This run uses the IHP SG13G2 PDK with a modified .lib file. The gates' delay, capacitance and power values were changed, so the results differ from those of the original IHP SG13G2. The other PDK files (.lef, .gds, wire RC) are unchanged.

File: src/rtl/fv_mul_sched.sv
// fv_mul_sched: shares one multiplier between two requesters at packet
// granularity. Whole packets are granted round-robin and forwarded to the
// multiplier. The owner of each granted packet is recorded in an in-order
// tag FIFO, which steers each returning z packet back to its requester.
//
// Optional feature: define FV_SCHED_LEN_CHECK_EN to enable the beat counter
// and the sticky packet-length/alignment error flag. When it is undefined,
// err is tied low.
//
// TAGD must be a power of two and at least 2.
module fv_mul_sched #(
    parameter int unsigned N    = 4,
    parameter int unsigned QW   = 5,
    parameter int unsigned UW   = 1,
    parameter int unsigned TAGD = 4
) (
    input  logic          clk,
    input  logic          s_rst_n,
    // requester 0 p/u streams
    input  logic          p0_vld,
    output logic          p0_rdy,
    input  logic          p0_last,
    input  logic [QW-1:0] p0_data,
    input  logic          u0_vld,
    output logic          u0_rdy,
    input  logic          u0_last,
    input  logic [UW-1:0] u0_data,
    // requester 1 p/u streams
    input  logic          p1_vld,
    output logic          p1_rdy,
    input  logic          p1_last,
    input  logic [QW-1:0] p1_data,
    input  logic          u1_vld,
    output logic          u1_rdy,
    input  logic          u1_last,
    input  logic [UW-1:0] u1_data,
    // result streams back to the requesters
    output logic          z0_vld,
    input  logic          z0_rdy,
    output logic          z0_last,
    output logic [QW-1:0] z0_data,
    output logic          z1_vld,
    input  logic          z1_rdy,
    output logic          z1_last,
    output logic [QW-1:0] z1_data,
    // multiplier side
    output logic          mp_vld,
    input  logic          mp_rdy,
    output logic          mp_last,
    output logic [QW-1:0] mp_data,
    output logic          mu_vld,
    input  logic          mu_rdy,
    output logic          mu_last,
    output logic [UW-1:0] mu_data,
    input  logic          mz_vld,
    output logic          mz_rdy,
    input  logic          mz_last,
    input  logic [QW-1:0] mz_data,
    // status
    output logic          busy,
    output logic          err
);

    localparam int unsigned PtrW = $clog2(TAGD);

    localparam logic [0:0] StIdle  = 1'b0;
    localparam logic [0:0] StGrant = 1'b1;

    logic [0:0]    state_q, state_d;
    logic          owner_q, owner_d;
    // Requester that wins a tie; the one granted last loses.
    logic          prio_q, prio_d;

    logic          tag_mem_q [TAGD];
    logic [PtrW:0] wr_ptr_q, rd_ptr_q;
    logic          fifo_full, fifo_empty;
    logic          head_tag;
    logic          push, pop;

    logic          req0, req1;
    logic          grant_en, grant_id;

    logic          p_sel_vld, p_sel_last, u_sel_vld, u_sel_last;
    logic [QW-1:0] p_sel_data;
    logic [UW-1:0] u_sel_data;
    logic          in_grant;
    logic          fwd_vld, fwd_fire, pkt_end;

    assign req0 = p0_vld & u0_vld;
    assign req1 = p1_vld & u1_vld;

    // Full: pointers differ only in the wrap bit.
    assign fifo_empty = (wr_ptr_q == rd_ptr_q);
    assign fifo_full  = (wr_ptr_q[PtrW] != rd_ptr_q[PtrW]) &&
                        (wr_ptr_q[PtrW-1:0] == rd_ptr_q[PtrW-1:0]);
    assign head_tag   = tag_mem_q[rd_ptr_q[PtrW-1:0]];

    assign in_grant = (state_q == StGrant);
    assign busy     = in_grant;

    // Arbitration: decide whether to grant from IDLE and which requester wins.
    always_comb begin
        grant_en = (state_q == StIdle) && (req0 || req1) && !fifo_full;
        if (req0 && req1) begin
            grant_id = prio_q;
        end else begin
            grant_id = req1;
        end
    end

    assign push = grant_en;

    // Select the owner's p and u streams.
    always_comb begin
        if (owner_q) begin
            p_sel_vld  = p1_vld;
            p_sel_last = p1_last;
            p_sel_data = p1_data;
            u_sel_vld  = u1_vld;
            u_sel_last = u1_last;
            u_sel_data = u1_data;
        end else begin
            p_sel_vld  = p0_vld;
            p_sel_last = p0_last;
            p_sel_data = p0_data;
            u_sel_vld  = u0_vld;
            u_sel_last = u0_last;
            u_sel_data = u0_data;
        end
    end

    // p and u advance only together, so they can never slip against each other.
    assign fwd_vld  = in_grant & p_sel_vld & u_sel_vld;
    assign fwd_fire = fwd_vld & mp_rdy & mu_rdy;
    assign pkt_end  = fwd_fire & p_sel_last;

    assign mp_vld  = fwd_vld;
    assign mp_data = p_sel_data;
    assign mp_last = p_sel_last;
    assign mu_vld  = fwd_vld;
    assign mu_data = u_sel_data;
    assign mu_last = u_sel_last;

    // Forward ready: only the owner sees ready, and only while in GRANT.
    always_comb begin
        p0_rdy = 1'b0;
        u0_rdy = 1'b0;
        p1_rdy = 1'b0;
        u1_rdy = 1'b0;
        if (in_grant) begin
            if (owner_q) begin
                p1_rdy = mp_rdy & mu_rdy & u1_vld;
                u1_rdy = mp_rdy & mu_rdy & p1_vld;
            end else begin
                p0_rdy = mp_rdy & mu_rdy & u0_vld;
                u0_rdy = mp_rdy & mu_rdy & p0_vld;
            end
        end
    end

    // Return path: the FIFO head names the owner of the packet coming back.
    always_comb begin
        z0_vld = 1'b0;
        z1_vld = 1'b0;
        mz_rdy = 1'b0;
        if (!fifo_empty) begin
            if (head_tag) begin
                z1_vld = mz_vld;
                mz_rdy = z1_rdy;
            end else begin
                z0_vld = mz_vld;
                mz_rdy = z0_rdy;
            end
        end
    end

    assign z0_data = mz_data;
    assign z0_last = mz_last;
    assign z1_data = mz_data;
    assign z1_last = mz_last;

    assign pop = mz_vld & mz_rdy & mz_last;

    // Next-state logic for the grant FSM, owner and round-robin pointer.
    always_comb begin
        state_d = state_q;
        owner_d = owner_q;
        prio_d  = prio_q;
        case (state_q)
            StIdle: begin
                if (grant_en) begin
                    state_d = StGrant;
                    owner_d = grant_id;
                    prio_d  = ~grant_id;
                end
            end
            StGrant: begin
                if (pkt_end) begin
                    state_d = StIdle;
                end
            end
            default: state_d = StIdle;
        endcase
    end

    // FSM, owner, pointer and FIFO pointer registers.
    always_ff @(posedge clk) begin
        if (!s_rst_n) begin
            state_q  <= StIdle;
            owner_q  <= 1'b0;
            prio_q   <= 1'b0;
            wr_ptr_q <= '0;
            rd_ptr_q <= '0;
        end else begin
            state_q <= state_d;
            owner_q <= owner_d;
            prio_q  <= prio_d;
            if (push) begin
                wr_ptr_q <= wr_ptr_q + 1'b1;
            end
            if (pop) begin
                rd_ptr_q <= rd_ptr_q + 1'b1;
            end
        end
    end

    // Tag storage; contents are only meaningful between the pointers.
    always_ff @(posedge clk) begin
        if (push) begin
            tag_mem_q[wr_ptr_q[PtrW-1:0]] <= grant_id;
        end
    end

`ifdef FV_SCHED_LEN_CHECK_EN
    localparam int unsigned CntW = $clog2(N) + 1;

    logic [CntW-1:0] beat_cnt_q, beat_cnt_d;
    logic [CntW-1:0] beat_num;
    logic            err_q, err_d;

    // Count transferred beats and flag a short/long packet or a u/p last skew.
    always_comb begin
        beat_num   = beat_cnt_q + 1'b1;
        beat_cnt_d = beat_cnt_q;
        err_d      = err_q;
        if (fwd_fire) begin
            if (p_sel_last) begin
                beat_cnt_d = '0;
                if (beat_num != CntW'(N)) begin
                    err_d = 1'b1;
                end
            end else if (beat_cnt_q != '1) begin
                beat_cnt_d = beat_num;
            end
            if (u_sel_last != p_sel_last) begin
                err_d = 1'b1;
            end
        end
    end

    // Beat counter and sticky error flag; only reset clears err.
    always_ff @(posedge clk) begin
        if (!s_rst_n) begin
            beat_cnt_q <= '0;
            err_q      <= 1'b0;
        end else begin
            beat_cnt_q <= beat_cnt_d;
            err_q      <= err_d;
        end
    end

    assign err = err_q;
`else
    assign err = 1'b0;
`endif

endmodule

File: config.mk
export PLATFORM = ihp-sg13g2
export DESIGN_NAME = fv_mul_sched
export DESIGN_NICKNAME = d
export VERILOG_FILES = /design/src/rtl/fv_mul_sched.sv
export SDC_FILE = /design/constraint.sdc
export NUM_CORES = 1
export LEC_CHECK = 0
export ABC_AREA = 1
export BUFFER_PORTS_ARGS = -buffer_cell sg13g2_buf_4
export CAP_MARGIN = 20
export CORE_MARGIN = 24
export CORE_UTILIZATION = 46
export CTS_BUF_LIST = sg13g2_buf_4 sg13g2_buf_8 sg13g2_buf_16
export CTS_CLUSTER_SIZE = 5
export DETAILED_ROUTE_END_ITERATION = 8
export LIB_FILES = /design/modified/sg13g2_stdcell_typ_1p20V_25C.lib
export MAX_ROUTING_LAYER = Metal4
export PLACE_DENSITY = 0.88
export SETUP_SLACK_MARGIN = 0.1
export SYNTH_ARGS = -nofsm -noshare
export SYNTH_HDL_FRONTEND = slang
export SYNTH_SLANG_ARGS = --single-unit
File: constraint.sdc
create_clock -name clk -period 1.1 [get_ports clk]
set_input_delay 0.22 -clock clk [delete_from_list [all_inputs] [get_ports clk]]
set_output_delay 0.22 -clock clk [all_outputs]
set_load 0.005 [all_outputs]
File: ihp-sg13g2_excerpts/config.mk
# Excerpt of ihp-sg13g2/config.mk
# The design's config.mk overrides what is set with ?=.
export DONT_USE_CELLS += \
sg13g2_lgcp_1 \
sg13g2_sighold \
sg13g2_slgcp_1 \
sg13g2_dfrbp_2
export CORE_MARGIN ?= 17.5
export PLACE_DENSITY ?= 0.65
export MIN_ROUTING_LAYER    ?= Metal2
export MAX_ROUTING_LAYER    ?= Metal5
File: ihp-sg13g2_excerpts/tech.lef
# Excerpt of ihp-sg13g2/lef/sg13g2_tech.lef
LAYER Metal1
  TYPE ROUTING ;
  DIRECTION HORIZONTAL ;
  PITCH 0.42 ;
  WIDTH 0.16 ;
END Metal1
LAYER Metal2
  TYPE ROUTING ;
  DIRECTION VERTICAL ;
  PITCH 0.48 ;
  WIDTH 0.20 ;
END Metal2
LAYER Metal3
  TYPE ROUTING ;
  DIRECTION HORIZONTAL ;
  PITCH 0.42 ;
  WIDTH 0.20 ;
END Metal3
LAYER Metal4
  TYPE ROUTING ;
  DIRECTION VERTICAL ;
  PITCH 0.48 ;
  WIDTH 0.20 ;
END Metal4
LAYER Metal5
  TYPE ROUTING ;
  DIRECTION HORIZONTAL ;
  PITCH 0.42 ;
  WIDTH 0.20 ;
END Metal5
# Excerpt of ihp-sg13g2/lef/sg13g2_stdcell.lef
SITE CoreSite
  CLASS CORE ;
  SIZE 0.48 BY 3.78 ;
END CoreSite
File: ihp-sg13g2_excerpts/setRC.tcl
# Excerpt of ihp-sg13g2/setRC.tcl
# kohm/um and pF/um, for estimates until the routed wires are extracted.
set_layer_rc -layer Metal2 -resistance 2.53519E-03 -capacitance 1.69121E-04
set_layer_rc -layer Metal3 -resistance 1.54329E-03 -capacitance 1.82832E-04
set_layer_rc -layer Metal4 -resistance 6.31424E-04 -capacitance 1.66454E-04
set_layer_rc -layer Metal5 -resistance 6.84051E-04 -capacitance 8.57431E-05
set_wire_rc -signal -resistance 2.07259E-03 -capacitance 1.73072E-04
set_wire_rc -clock -resistance 2.48603E-03 -capacitance 1.44812E-04
File: ihp-sg13g2_excerpts/modified/cells.lib
/* Modified .lib (not the original IHP SG13G2 values) */
/* Excerpt of the modified library that the flow read. Cells: for some kinds of gate, the type with
   the most total area after synthesis of run 1. It also covers part of the worst setup path after
   synthesis of run 1. Delay tables are given for some arcs of that path, cut to the rows and
   columns near its slews and loads. Of an arc's conditions, only those that set its delay on the
   path are kept. Further tables are examples, with their first few index points only. Everything
   else is left out. */
/* /design/modified/sg13g2_stdcell_typ_1p20V_25C.lib (modified) */
library (sg13g2_stdcell_typ_1p20V_25C) {
  delay_model : table_lookup;
  capacitive_load_unit (1,pf);
  leakage_power_unit : "1pW";
  time_unit : "1ns";
  voltage_unit : "1V";
  input_threshold_pct_fall : 50;
  input_threshold_pct_rise : 50;
  nom_voltage : 1.2;
  output_threshold_pct_fall : 50;
  output_threshold_pct_rise : 50;
  slew_lower_threshold_pct_fall : 20;
  slew_lower_threshold_pct_rise : 20;
  slew_upper_threshold_pct_fall : 80;
  slew_upper_threshold_pct_rise : 80;
  power_lut_template (POWER_7x7ds1) {
    variable_1 : input_transition_time;
    variable_2 : total_output_net_capacitance;
  }
  lu_table_template (TIMING_DELAY_7x7ds1) {
    variable_1 : input_net_transition;
    variable_2 : total_output_net_capacitance;
  }
  power_lut_template (passive_POWER_7x1ds1) {
    variable_1 : input_transition_time;
  }
  cell (sg13g2_a21oi_1) {
    area : 9.072;
    cell_leakage_power : 175.15;
    pin (Y) {
      direction : "output";
      function : "!((A1*A2)+B1)";
      timing () {
        related_pin : "A1";
        timing_sense : negative_unate;
        timing_type : combinational;
        cell_rise (TIMING_DELAY_7x7ds1) {
          index_1 ("0.0186, 0.0966");
          index_2 ("0.001, 0.0234");
          values ( \
            "0.0422192, 0.160833", \
            "0.065383, 0.190046" \
          );
        }
      }
    }
    pin (A1) {
      direction : "input";
      capacitance : 0.00295364;
    }
    pin (A2) {
      direction : "input";
      capacitance : 0.0029885;
    }
    pin (B1) {
      direction : "input";
      capacitance : 0.00282072;
    }
  }
  cell (sg13g2_and2_1) {
    area : 9.072;
    cell_leakage_power : 196.782;
    pin (X) {
      direction : "output";
      function : "(A*B)";
      timing () {
        related_pin : "A";
        timing_sense : positive_unate;
        timing_type : combinational;
        cell_rise (TIMING_DELAY_7x7ds1) {
          index_1 ("0.0186, 0.0966, 0.174");
          index_2 ("0.001, 0.0234");
          values ( \
            "0.051712, 0.105364", \
            "0.07682, 0.131231", \
            "0.0932966, 0.148352" \
          );
        }
      }
    }
    pin (A) {
      direction : "input";
      capacitance : 0.00320363;
    }
    pin (B) {
      direction : "input";
      capacitance : 0.00319551;
    }
  }
  cell (sg13g2_buf_1) {
    area : 7.2576;
    cell_leakage_power : 159.96;
    pin (X) {
      direction : "output";
      function : "A";
      timing () {
        related_pin : "A";
        timing_sense : positive_unate;
        timing_type : combinational;
        cell_rise (TIMING_DELAY_7x7ds1) {
          index_1 ("0.0186, 0.0966");
          index_2 ("0.001, 0.0234");
          values ( \
            "0.05318, 0.123387", \
            "0.0887825, 0.159674" \
          );
        }
      }
    }
    pin (A) {
      direction : "input";
      capacitance : 0.00248973;
    }
  }
  cell (sg13g2_dfrbpq_1) {
    area : 48.9888;
    cell_leakage_power : 1026.14;
    pin (Q) {
      direction : "output";
      function : "IQ";
      timing () {
        related_pin : "CLK";
        timing_sense : non_unate;
        timing_type : rising_edge;
        cell_rise (TIMING_DELAY_7x7ds1) {
          index_1 ("0.0186, 0.0966");
          index_2 ("0.001, 0.0234");
          values ( \
            "0.223526, 0.316825", \
            "0.277253, 0.371374" \
          );
        }
      }
    }
    pin (CLK) {
      direction : "input";
      capacitance : 0.00340671;
      internal_power () {
        rise_power (passive_POWER_7x1ds1) {
          index_1 ("0.0186, 0.0966, 0.174");
          values ( \
            "0.0123724, 0.0119398, 0.0119693" \
          );
        }
      }
    }
    pin (D) {
      direction : "input";
      capacitance : 0.00174613;
    }
    pin (RESET_B) {
      direction : "input";
      capacitance : 0.00625659;
    }
    ff (IQ,IQN) {
      clear : "RESET_B'";
      clocked_on : "CLK";
      next_state : "D";
    }
  }
  cell (sg13g2_inv_1) {
    area : 5.4432;
    cell_leakage_power : 149.948;
    pin (Y) {
      direction : "output";
      function : "!(A)";
      timing () {
        related_pin : "A";
        timing_sense : negative_unate;
        timing_type : combinational;
        cell_rise (TIMING_DELAY_7x7ds1) {
          index_1 ("0.0186, 0.0966");
          index_2 ("0.001, 0.0234, 0.039");
          values ( \
            "0.0287906, 0.118856, 0.179392", \
            "0.0557668, 0.178331, 0.241279" \
          );
        }
      }
    }
    pin (A) {
      direction : "input";
      capacitance : 0.00272408;
    }
  }
  cell (sg13g2_mux2_1) {
    area : 18.144;
    cell_leakage_power : 288.217;
    pin (X) {
      direction : "output";
      function : "(!S*A0)+(S*A1)";
      timing () {
        related_pin : "A0";
        timing_sense : positive_unate;
        timing_type : combinational;
        cell_rise (TIMING_DELAY_7x7ds1) {
          index_1 ("0.0186, 0.0966");
          index_2 ("0.001, 0.0234");
          values ( \
            "0.0730967, 0.138437", \
            "0.105955, 0.171603" \
          );
        }
      }
      internal_power () {
        related_pin : "S";
        rise_power (POWER_7x7ds1) {
          index_1 ("0.0186, 0.0966");
          index_2 ("0.001, 0.0234");
          values ( \
            "0.0102568, 0.0106868", \
            "0.0101535, 0.0105618" \
          );
        }
      }
    }
    pin (A0) {
      direction : "input";
      capacitance : 0.00261372;
    }
    pin (A1) {
      direction : "input";
      capacitance : 0.00271153;
    }
    pin (S) {
      direction : "input";
      capacitance : 0.00474729;
    }
  }
  cell (sg13g2_nand2_1) {
    area : 7.2576;
    cell_leakage_power : 123.493;
    pin (Y) {
      direction : "output";
      function : "!(A*B)";
      internal_power () {
        related_pin : "B";
        rise_power (POWER_7x7ds1) {
          index_1 ("0.0186, 0.0966");
          index_2 ("0.001, 0.0234, 0.039");
          values ( \
            "0.00203324, 0.00218702, 0.0021613", \
            "0.00187423, 0.00204513, 0.00205055" \
          );
        }
      }
    }
    pin (A) {
      direction : "input";
      capacitance : 0.00277049;
    }
    pin (B) {
      direction : "input";
      capacitance : 0.002859;
    }
  }
  cell (sg13g2_nand3b_1) {
    area : 12.7008;
    pin (Y) {
      direction : "output";
      function : "!(!A_N*B*C)";
      timing () {
        related_pin : "A_N";
        timing_sense : positive_unate;
        timing_type : combinational;
        cell_rise (TIMING_DELAY_7x7ds1) {
          index_1 ("0.0186, 0.0966");
          index_2 ("0.001, 0.0234");
          values ( \
            "0.048868, 0.106355", \
            "0.0786288, 0.136679" \
          );
        }
      }
    }
    pin (A_N) {
      direction : "input";
      capacitance : 0.00213366;
    }
    pin (B) {
      direction : "input";
      capacitance : 0.00285417;
    }
    pin (C) {
      direction : "input";
      capacitance : 0.00287025;
    }
  }
  cell (sg13g2_nor2_1) {
    area : 7.2576;
    cell_leakage_power : 135.995;
    pin (Y) {
      direction : "output";
      function : "!(A+B)";
    }
    pin (A) {
      direction : "input";
      capacitance : 0.00304068;
    }
    pin (B) {
      direction : "input";
      capacitance : 0.00291906;
    }
  }
  cell (sg13g2_nor2b_2) {
    area : 12.7008;
    pin (Y) {
      direction : "output";
      function : "!(A+!B_N)";
      timing () {
        related_pin : "A";
        timing_sense : negative_unate;
        timing_type : combinational;
        cell_rise (TIMING_DELAY_7x7ds1) {
          index_1 ("0.0186, 0.0966, 0.174");
          index_2 ("0.001, 0.0468");
          values ( \
            "0.0319508, 0.173595", \
            "0.0533575, 0.210333", \
            "0.0641713, 0.245255" \
          );
        }
      }
    }
    pin (A) {
      direction : "input";
      capacitance : 0.00567165;
    }
    pin (B_N) {
      direction : "input";
      capacitance : 0.00268047;
    }
  }
  cell (sg13g2_o21ai_1) {
    area : 9.072;
    cell_leakage_power : 249.481;
    pin (Y) {
      direction : "output";
      function : "!((A1+A2)*B1)";
      timing () {
        related_pin : "A2";
        timing_sense : negative_unate;
        timing_type : combinational;
        cell_rise (TIMING_DELAY_7x7ds1) {
          index_1 ("0.0186, 0.0966");
          index_2 ("0.001, 0.0234");
          values ( \
            "0.0602383, 0.222855", \
            "0.0905343, 0.259552" \
          );
        }
      }
    }
    pin (A1) {
      direction : "input";
      capacitance : 0.00428187;
    }
    pin (A2) {
      direction : "input";
      capacitance : 0.00424256;
    }
    pin (B1) {
      direction : "input";
      capacitance : 0.00407623;
    }
  }
  cell (sg13g2_tiehi) {
    area : 7.2576;
    cell_leakage_power : 103.938;
    pin (L_HI) {
      direction : "output";
      function : "1";
    }
  }
  cell (sg13g2_xnor2_1) {
    area : 14.5152;
    cell_leakage_power : 430.435;
    pin (Y) {
      direction : "output";
      function : "!(A^B)";
      timing () {
        related_pin : "B";
        timing_sense : positive_unate;
        timing_type : combinational;
        when : "A";
        cell_rise (TIMING_DELAY_7x7ds1) {
          index_1 ("0.0966, 0.174");
          index_2 ("0.001, 0.0234");
          values ( \
            "0.0852814, 0.143363", \
            "0.103427, 0.162268" \
          );
        }
      }
    }
    pin (A) {
      direction : "input";
      capacitance : 0.00736454;
    }
    pin (B) {
      direction : "input";
      capacitance : 0.00666569;
    }
  }
}
Results with the modified .lib:
# After elaboration in Yosys (flattened, before gate mapping)
# Memories as Yosys holds them, arrays and structs flattened. A register that Yosys moved wholly into a read port is not among the register bits.
# Index checks and enable logic that the tools add are counted.
dict set report word_totals {
  reg_bits 9
  ram_bits 4
  inputBits 33
  out_inout_bits 31
  wordCells 61
  mem_count 1
}
dict set report op_classes {
  addsub 2
  eq_ne 3
  muxes 27
  bitwise 16
  n_reduce_logical 7
}
# name depth word_bits rd rd_clocked_by_memory_dff write_ports line
set memory_table {}
lappend memory_table {tag_mem_q 4 1 1 1 1 74} ;# logic tag_mem_q [TAGD];
# op count
set op_table {}
lappend op_table {{$mux W1} 23}
lappend op_table {{$and A1 B1 Y1} 14}
lappend op_table {{$add A3 B1 Y3 const B} 2}
lappend op_table {{$mux W5} 1}
lappend op_table {{$logic_and A1 B1 Y1} 4}
lappend op_table {{$mux W2} 2}
lappend op_table {{$eq A3 B3 Y1} 1}
lappend op_table {{$eq A2 B2 Y1} 1}
lappend op_table {{$not A1 Y1} 2}
lappend op_table {{$pmux W1 S2} 1}
lappend op_table {{$reduce_and A2 Y1} 1}
lappend op_table {{$logic_not A1 Y1} 1}
lappend op_table {{$logic_or A1 B1 Y1} 1}
lappend op_table {{$ne A1 B1 Y1} 1}

# Logic depth before layout (Yosys ltp)
# Gate-level depths: netlist of run 1.
dict set report depth {
  depth_word 8
  mapped_depth 9
  mapped_depth_nobuf 9
}

# Worst setup path after synthesis of run 1
# Ideal clock, no wire load.
dict set report synth_path {
  path_kind {reg2reg}
  start {reg wr_ptr_q[2]}
  end {mem tag_mem_q[3]}
  arrival_ns 0.782
  required_ns 0.915
  path_slack_ns 0.134
  stages_incl_launch_ff 7
  n_path_buf 0
  synth_period_minus_slack_ns 0.966
  path_cell_list {dfrbpq_1 xnor2_1 nand3b_1 nand2_2 nor2b_2 nand2_2 o21ai_1}
}
dict set report synth_between {
  elab_chain_len 6
}
# element line
set synth_rtl {}
lappend synth_rtl {{start, declared} 75} ;# logic [PtrW:0] wr_ptr_q, rd_ptr_q;
lappend synth_rtl {{start signal, assigned} 219} ;# wr_ptr_q <= wr_ptr_q + 1'b1;
lappend synth_rtl {{$ne A1 B1 Y1} 94} ;# assign fifo_full = (wr_ptr_q[PtrW] != rd_ptr_q[PtrW]) &&
lappend synth_rtl {{$logic_and A1 B1 Y1} 94}
lappend synth_rtl {{$logic_not A1 Y1} 103} ;# grant_en = (state_q == StIdle) && (req0 || req1) && !fifo_full;
lappend synth_rtl {{$logic_and A1 B1 Y1} 103}
lappend synth_rtl {{$mux W1} 229} ;# if (push) begin
lappend synth_rtl {{$mux W1 (implied by the code)} 230} ;# tag_mem_q[wr_ptr_q[PtrW-1:0]] <= grant_id;
lappend synth_rtl {{end, declared} 74}
# Every way passes these cells.

# Final worst setup path of run 1
dict set report layout_path {
  start {reg owner_q}
  end {out mu_vld}
}
dict set report layout_between {
  elab_chain_len 3
  word_cells_on_any_way 4
  classes_between {2 x mux; 2 x bitwise}
}
# element line
set layout_rtl {}
lappend layout_rtl {{start, declared} 70} ;# logic owner_q, owner_d;
lappend layout_rtl {{start signal, assigned} 216} ;# owner_q <= owner_d;
lappend layout_rtl {{$mux W1} 115} ;# if (owner_q) begin
lappend layout_rtl {{$and A1 B1 Y1} 133} ;# assign fwd_vld = in_grant & p_sel_vld & u_sel_vld;
lappend layout_rtl {{$and A1 B1 Y1 (*)} 133}
lappend layout_rtl {{end, declared} 51} ;# output logic mu_vld,
# Every way passes the cells marked *; elsewhere a longest branch is shown, timed or not.

# Use of the excerpt's cells after synthesis of run 1
# cell_type count total_area_um2
set synth_cell_usage {}
lappend synth_cell_usage {dfrbpq_1 15 734.8}
lappend synth_cell_usage {nand2_1 23 166.9}
lappend synth_cell_usage {mux2_1 8 145.2}
lappend synth_cell_usage {a21oi_1 12 108.9}
lappend synth_cell_usage {buf_1 14 101.6}
lappend synth_cell_usage {nor2_1 11 79.8}
lappend synth_cell_usage {inv_1 11 59.9}
lappend synth_cell_usage {xnor2_1 4 58.1}
lappend synth_cell_usage {nor2b_2 3 38.1}
lappend synth_cell_usage {o21ai_1 2 18.1}
lappend synth_cell_usage {nand3b_1 1 12.7}
lappend synth_cell_usage {and2_1 1 9.1}
lappend synth_cell_usage {tiehi 1 7.3}
lappend synth_cell_usage {{other types (10)} 27 261.2}
lappend synth_cell_usage {{all cells} 133 1801.7}

# Worst setup path after synthesis of run 1, arc by arc
# Ideal clock, no wire load.
dict set report synth_path_start {
  path_kind {reg2reg}
  launch_clk_at_ns 0.0000
}
# cell_type arc edges in_slew_ns fanout load_pF arc_delay_ns out_arrival_ns
set synth_path_arcs {}
lappend synth_path_arcs {dfrbpq_1 {CLK to Q} {rise to rise} 0.0000 3 0.0171 0.2775 0.2775}
lappend synth_path_arcs {xnor2_1 {B to Y} {rise to rise} 0.1128 2 0.0049 0.0992 0.3767}
lappend synth_path_arcs {nand3b_1 {A_N to Y} {rise to rise} 0.0720 1 0.0055 0.0807 0.4574}
lappend synth_path_arcs {nand2_2 {A to Y} {rise to fall} 0.0440 8 0.0252 0.0812 0.5387}
lappend synth_path_arcs {nor2b_2 {A to Y} {fall to rise} 0.0791 4 0.0169 0.1019 0.6406}
lappend synth_path_arcs {nand2_2 {A to Y} {rise to fall} 0.0990 3 0.0095 0.0637 0.7043}
lappend synth_path_arcs {o21ai_1 {A2 to Y} {fall to rise} 0.0487 1 0.0017 0.0773 0.7816}
dict set report synth_path_end {
  arrival_ns 0.7816
  required_ns 0.9153
  path_slack_ns 0.1337
}

Results with the modified .lib:
==> results of run 1 <==
==> layout make-up <==
| class | count | share of cell area (%) |
|---|---|---|
| clock buffers | 6 | 2.81 |
| multi-input cells | 89 | 32.8 |
| flip-flops and latches | 15 | 24.2 |
| inverters | 12 | 2.93 |
| tie cells | 16 | 3.75 |
| repair buffers | 81 | 33.5 |
==> through the flow <==
| step | instances | hold WS [ns] | utilization, % | setup WS, ns | total power, uW |
|---|---|---|---|---|---|
| after global placement | 184 | 0.379 | 70.8 | 0.0625 | 1310 |
| after detailed placement | 184 | 0.381 | 70.8 | 0.0223 | 1320 |
| after global routing | 219 | 0.193 | 87.5 | -0.215 | 2060 |
| after floorplan | 147 | 0.316 | - | 0.134 | 1120 |
| final | 219 | 0.205 | 87.5 | -0.157 | 1990 |
| after CTS | 207 | 0.190 | 82.1 | -0.0917 | 1880 |
==> cells by family (layout without fill, tap and decap cells) <==
logic type | Yosys count | after routing
compound gates | 15 | 15
buf+inv | 27 | 99
other cells | 2 | 16
xor+xnor | 4 | 4
flops | 15 | 15
mux | 8 | 8
simple gates | 62 | 62
==> metal layers <==
metal | GRT usage [%] | vias up | wire [um]
Metal3 | 7.62 | 99 | 2190
Metal1 | - | 585 | -
Metal2 | 20.8 | 608 | 4190
Metal4 | 0.499 | 0 | 639
Metal5 | - | - | 0
==> critical path, delay by kind of cell (launching register included) <==
kind,cells,cell delay (ns)
compound gates,1,0.15
buf+inv,2,0.24
flops,1,0.32
simple gates,1,0.13
==> placed cells by master (no fill, tap or decap) <==
cell / n
mux2_1: 8
nand2_2: 17
nand4_1: 2
nand2b_1: 1
inv_8: 1
xnor2_1: 4
nor2b_2: 4
dfrbpq_1: 7
tielo: 1
buf_2: 8
inv_4: 2
inv_1: 8
a21oi_2: 7
nor3_2: 6
o21ai_1: 2
nand3_1: 8
dfrbpq_2: 8
nor2_2: 5
a22oi_1: 1
inv_2: 1
buf_1: 22
nand2_1: 11
buf_8: 7
buf_4: 50
tiehi: 15
nand3b_1: 1
nor2_1: 6
and2_1: 1
a21oi_1: 5
==> timing repair <==
item,4_1_cts,5_1_grt
setup endpoints to repair,32,32
setup buffers,17,12
pin swaps,12,15
resized for setup,41,23
cloned,0,0
==> final timing paths <==
path                                           start                  endpoint  slack (ns)  cells after the start
worst max-delay path            owner_q$_SDFFE_PN0P_                    mu_vld       -0.16                      4
worst min-delay path                         s_rst_n  wr_ptr_q[1]$_SDFFE_PN0P_        0.20                      3
worst max register to register  owner_q$_SDFFE_PN0P_           busy$_SDFF_PN0_       -0.13                      8
worst min register to register   prio_q$_SDFFE_PN0P_       prio_q$_SDFFE_PN0P_        0.44                      2
==> power by group <==
group	internal [uW]	total, uW	switching (uW)
Clock	317	478	161
Sequential	919	953	34.7
Combinational	341	562	221
Total	1580	1990	417
==> out/metrics.yaml, run 1 <==
synth:
  synth_area_um2: 1800
  avgSynthCellArea_um2: 13.5
  yosysSeqAreaShare_pct: 40.8
  ys_types: 23
  netlist_top_cells_count: "nand2_1, dfrbpq_1, buf_1"
  synth_comb_area_leader: "simple AND/OR/NAND/NOR gates"
  synth-compound-area-share_pct: 7.65
  synth_warnings: 1
  ys_dominant_reg_cell: "dfrbpq_1"
  netlist_instances: 133
  synth_seq_cells: 15
  synthMuxAreaShare_pct: 8.06
  yosys.area_share.simple_pct: 29.3
  ys_top_cells_by_area: "dfrbpq_1, nand2_1, mux2_1"
  synth_xor_area_share_pct: 3.22
  yosysTopAreaCell: "dfrbpq_1"
  yosysMostFrequentCell: "nand2_1"
  synth_top_area_share_pct: 40.8
final_layout:
  diodes: 0
  fin_nets: 253
  seqCellArea_um2: 749
  final_area_um2: 3100
  fillers: 111
  syn_to_final_growth_pct: 71.8
  multiInputGateArea_um2: 1020
  drive_gt1_share_pct: 53.0
clock_network:
  cts_inserted_buffers: 5
  tritoncts: "built"
  clockBufferDepth: 2
  clock_latency_ns: 0.21
  cts_hold_buf: 0
  htreeDepth: 2
  clkSinkCount: 15
  clk_pin_slew_ns: 0.05
  root_buffer: "buf_4"
timing:
  skew_ns: 0.00842
  setup_slack_ns: -0.157
  setup_viol: 31
  max_clock_freq_mhz: 796
  finalSetupTns_ns: -2.32
  fin_crit_sh_pct: 114
  slew_headroom_pct: 91.6
  fin_crit_ns: 1.26
  hold_viol: 0
  maxSlewViolCount: 0
  worst_pin_slew_ns: 0.211
  rsz0062_at_grt: "yes"
  drv_fanout: 0
setup_path:
  path_cells: "inv_4, nand3_1, a22oi_1, buf_4"
  start_kind: "flip-flop"
  critPathArrivalTime_ns: 1.04
  critPathCaptureType: "primary output"
  critical_path.max_stage_delay_ns: 0.32
  criticalPathCategory: "reg2out"
  critPathSlowestCell: "dfrbpq_2"
  crit_required_ns: 0.88
  cp_max_fo: 4
grt:
  overflow: 0
  antenna_found_initial: 0
  track_usage_pct: 9.46
  grt_pass1_wl_um: 8870
  grt_pass1_vias: 1205
  grt_max_degree: 8
status:
  status: "finished with violations"
  failed_checks: "negative setup slack"
floorplan:
  initial_core_util_pct: 50.9
  dieArea_um2: 12200
  rows: 15
  ios: 64
  die_w_um: 111
  tap-cell-count: 0
  core_area_um2: 3540
  die_y_um: 111
power_and_ir_drop:
  p_leak_uw: 0.104
  irDropWorstVdd_uv: 4920
  p_per_area_nw_per_um2: 644
detailed_routing:
  drc_errors: 0
  vias: 1292
  routedWlPerCell_um: 32.1
  antenna_left: 0
  routed_wl_um: 7020
  drtPass1Iterations: 4
  drt_iter0_drc: 158
  via_per_inst: 5.90
placed_design:
  dp_hpwl_um: 3840
  gp_congestion: 0.568
  placed_area_um2: 2510
  portBuffers: 47
worst_hold_path:
  hold_path.class: "in2reg"
run:
  cap_violations: 0
Power figures use the tool's default switching activity.
==> run 2: changes to the inputs <==
Clock period 1.1 ns to 1.3 ns, I/O delays scaled along.
Results with the modified .lib:
==> run 2 against run 1 <==
Compared with the run above:
- the flow still finishes with violations (negative setup slack)
- critical path depth increased by 3
- power decreased by 19%
- clock skew decreased by 0.0029 ns
- largest power group unchanged
- global-route usage decreased by 0.63 points
- final cell count decreased by 4.1%
- highest routed layer unchanged
==> out/metrics.yaml, run 2 (synthesized netlist as in run 1, its figures left out) <==
detailed_routing:
  antenna_left: 0
  drtPass1Iterations: 4
  via_per_inst: 5.92
  routedWlPerCell_um: 30.1
  drc_errors: 0
  vias: 1244
  routed_wl_um: 6320
  drt_iter0_drc: 162
grt:
  grt_pass1_wl_um: 8370
  track_usage_pct: 8.83
  antenna_found_initial: 0
  grt_max_degree: 9
  overflow: 0
  grt_pass1_vias: 1110
floorplan:
  core_area_um2: 3540
  initial_core_util_pct: 50.9
  rows: 15
  dieArea_um2: 12200
  die_w_um: 111
  ios: 64
  tap-cell-count: 0
  die_y_um: 111
setup_path:
  critical_path.max_stage_delay_ns: 0.29
  path_cells: "xnor2_1, nand2_1, nor2b_2, nor2b_2, buf_1, and2_2, buf_8"
  cp_common_cell: "nor2b_2"
  start_kind: "flip-flop"
  critPathCaptureType: "primary output"
  criticalPathCategory: "reg2out"
  rr_worst_depth: 9
  critPathArrivalTime_ns: 1.09
  cp_max_fo: 3
  crit_required_ns: 1.04
  critPathSlowestCell: "dfrbpq_2"
clock_network:
  tritoncts: "built"
  htreeDepth: 2
  clk_pin_slew_ns: 0.04
  clockBufferDepth: 2
  root_buffer: "buf_4"
  clock_latency_ns: 0.20
  cts_inserted_buffers: 5
  clkSinkCount: 15
placed_design:
  post-place-cells: 180
  placed_area_um2: 2480
  portBuffers: 47
  dp_hpwl_um: 4150
  gp_congestion: 0.568
timing:
  drv_fanout: 0
  rsz0062_at_grt: "yes"
  worst_pin_slew_ns: 0.226
  slew_headroom_pct: 91.0
  setup_viol: 4
  fin_crit_sh_pct: 104
  maxSlewViolCount: 0
  fin_crit_ns: 1.35
  max_clock_freq_mhz: 743
  hold_viol: 0
  skew_ns: 0.00552
  setup_slack_ns: -0.0465
power_and_ir_drop:
  irDropWorstVdd_uv: 4140
  p_leak_uw: 0.117
  p_per_area_nw_per_um2: 566
final_layout:
  diodes: 0
  drive_gt1_share_pct: 43.3
  syn_to_final_growth_pct: 58.5
  fillers: 137
  final_common_cell: "buf_4"
  fin_nets: 244
  layout_common_cells: "buf_4, buf_1, nand2_1"
  final_area_um2: 2860
  fin_cells: 210
run:
  cap_violations: 0
worst_hold_path:
  hold_path.class: "in2reg"
  min_path_cells: 3
status:
  failed_checks: "negative setup slack"
  status: "finished with violations"
## run 2: metrics by stage
| stage | setup TNS, ns | total power, uW | util (%) | setup slack [ns] | hold WS [ns] |
|---|---|---|---|---|---|
| 6_report | -0.102 | 1620 | 80.7 | -0.0465 | 0.247 |
| 3_3_place_gp | 0 | 1100 | 70.0 | 0.200 | 0.375 |
| 4_1_cts | 0 | 1560 | 77.5 | 0.0616 | 0.232 |
| 3_5_place_dp | 0 | 1120 | 70.0 | 0.104 | 0.375 |
| 2_1_floorplan | 0 | 949 | - | 0.334 | 0.356 |
| 5_1_grt | -0.598 | 1670 | 80.7 | -0.102 | 0.245 |
## run 2: path summary, 6_finish.rpt
kind,slack [ns],endpoint,from
max reg2reg,0,busy$_SDFF_PN0_,owner_q$_SDFFE_PN0P_
max,-0.05,z0_vld,rd_ptr_q[1]$_SDFFE_PN0P_
min,0.25,owner_q$_SDFFE_PN0P_,s_rst_n
min reg2reg,0.39,tag_mem_q[3]$_DFFE_PP_,tag_mem_q[3]$_DFFE_PP_
## run 2: layout make-up
class / count / area, um2 / share of cell area (%)
multi-input combinational: 89 / 931 / 32.6
tie: 16 / 116 / 4.07
sequential: 15 / 751 / 26.3
timing repair buffer: 72 / 894 / 31.3
inverter: 12 / 76.2 / 2.67
clock buffer: 6 / 87.1 / 3.05
## run 2: power by group
group / switching [uW] / internal (uW) / total (uW)
sequential: 28.2 / 778 / 806
combinational: 163 / 252 / 415
clock: 126 / 268 / 394
## run 2: timing repair
action,4_1_cts,5_1_grt
hold endpoints to repair,0,0
pin swaps,7,6
hold buffers,0,0
setup buffers,16,8
endpoints found under the setup margin,15,24
gates cloned,0,0
gates resized for setup,18,14
## run 2: metal layers
metal / up-vias / global-route usage (%) / routed length, um
Metal1: 572 / - / -
Metal2: 555 / 21.2 / 3770
Metal3: 117 / 5.95 / 1620
Metal4: 0 / 0.192 / 929
Metal5: - / - / 0
## run 2: critical path: cells and delay by family, from the launching register on
family        cells  cell delay (ns)
buf+inv           2             0.15
xor+xnor          1             0.12
flops             1             0.29
simple gates      4             0.32
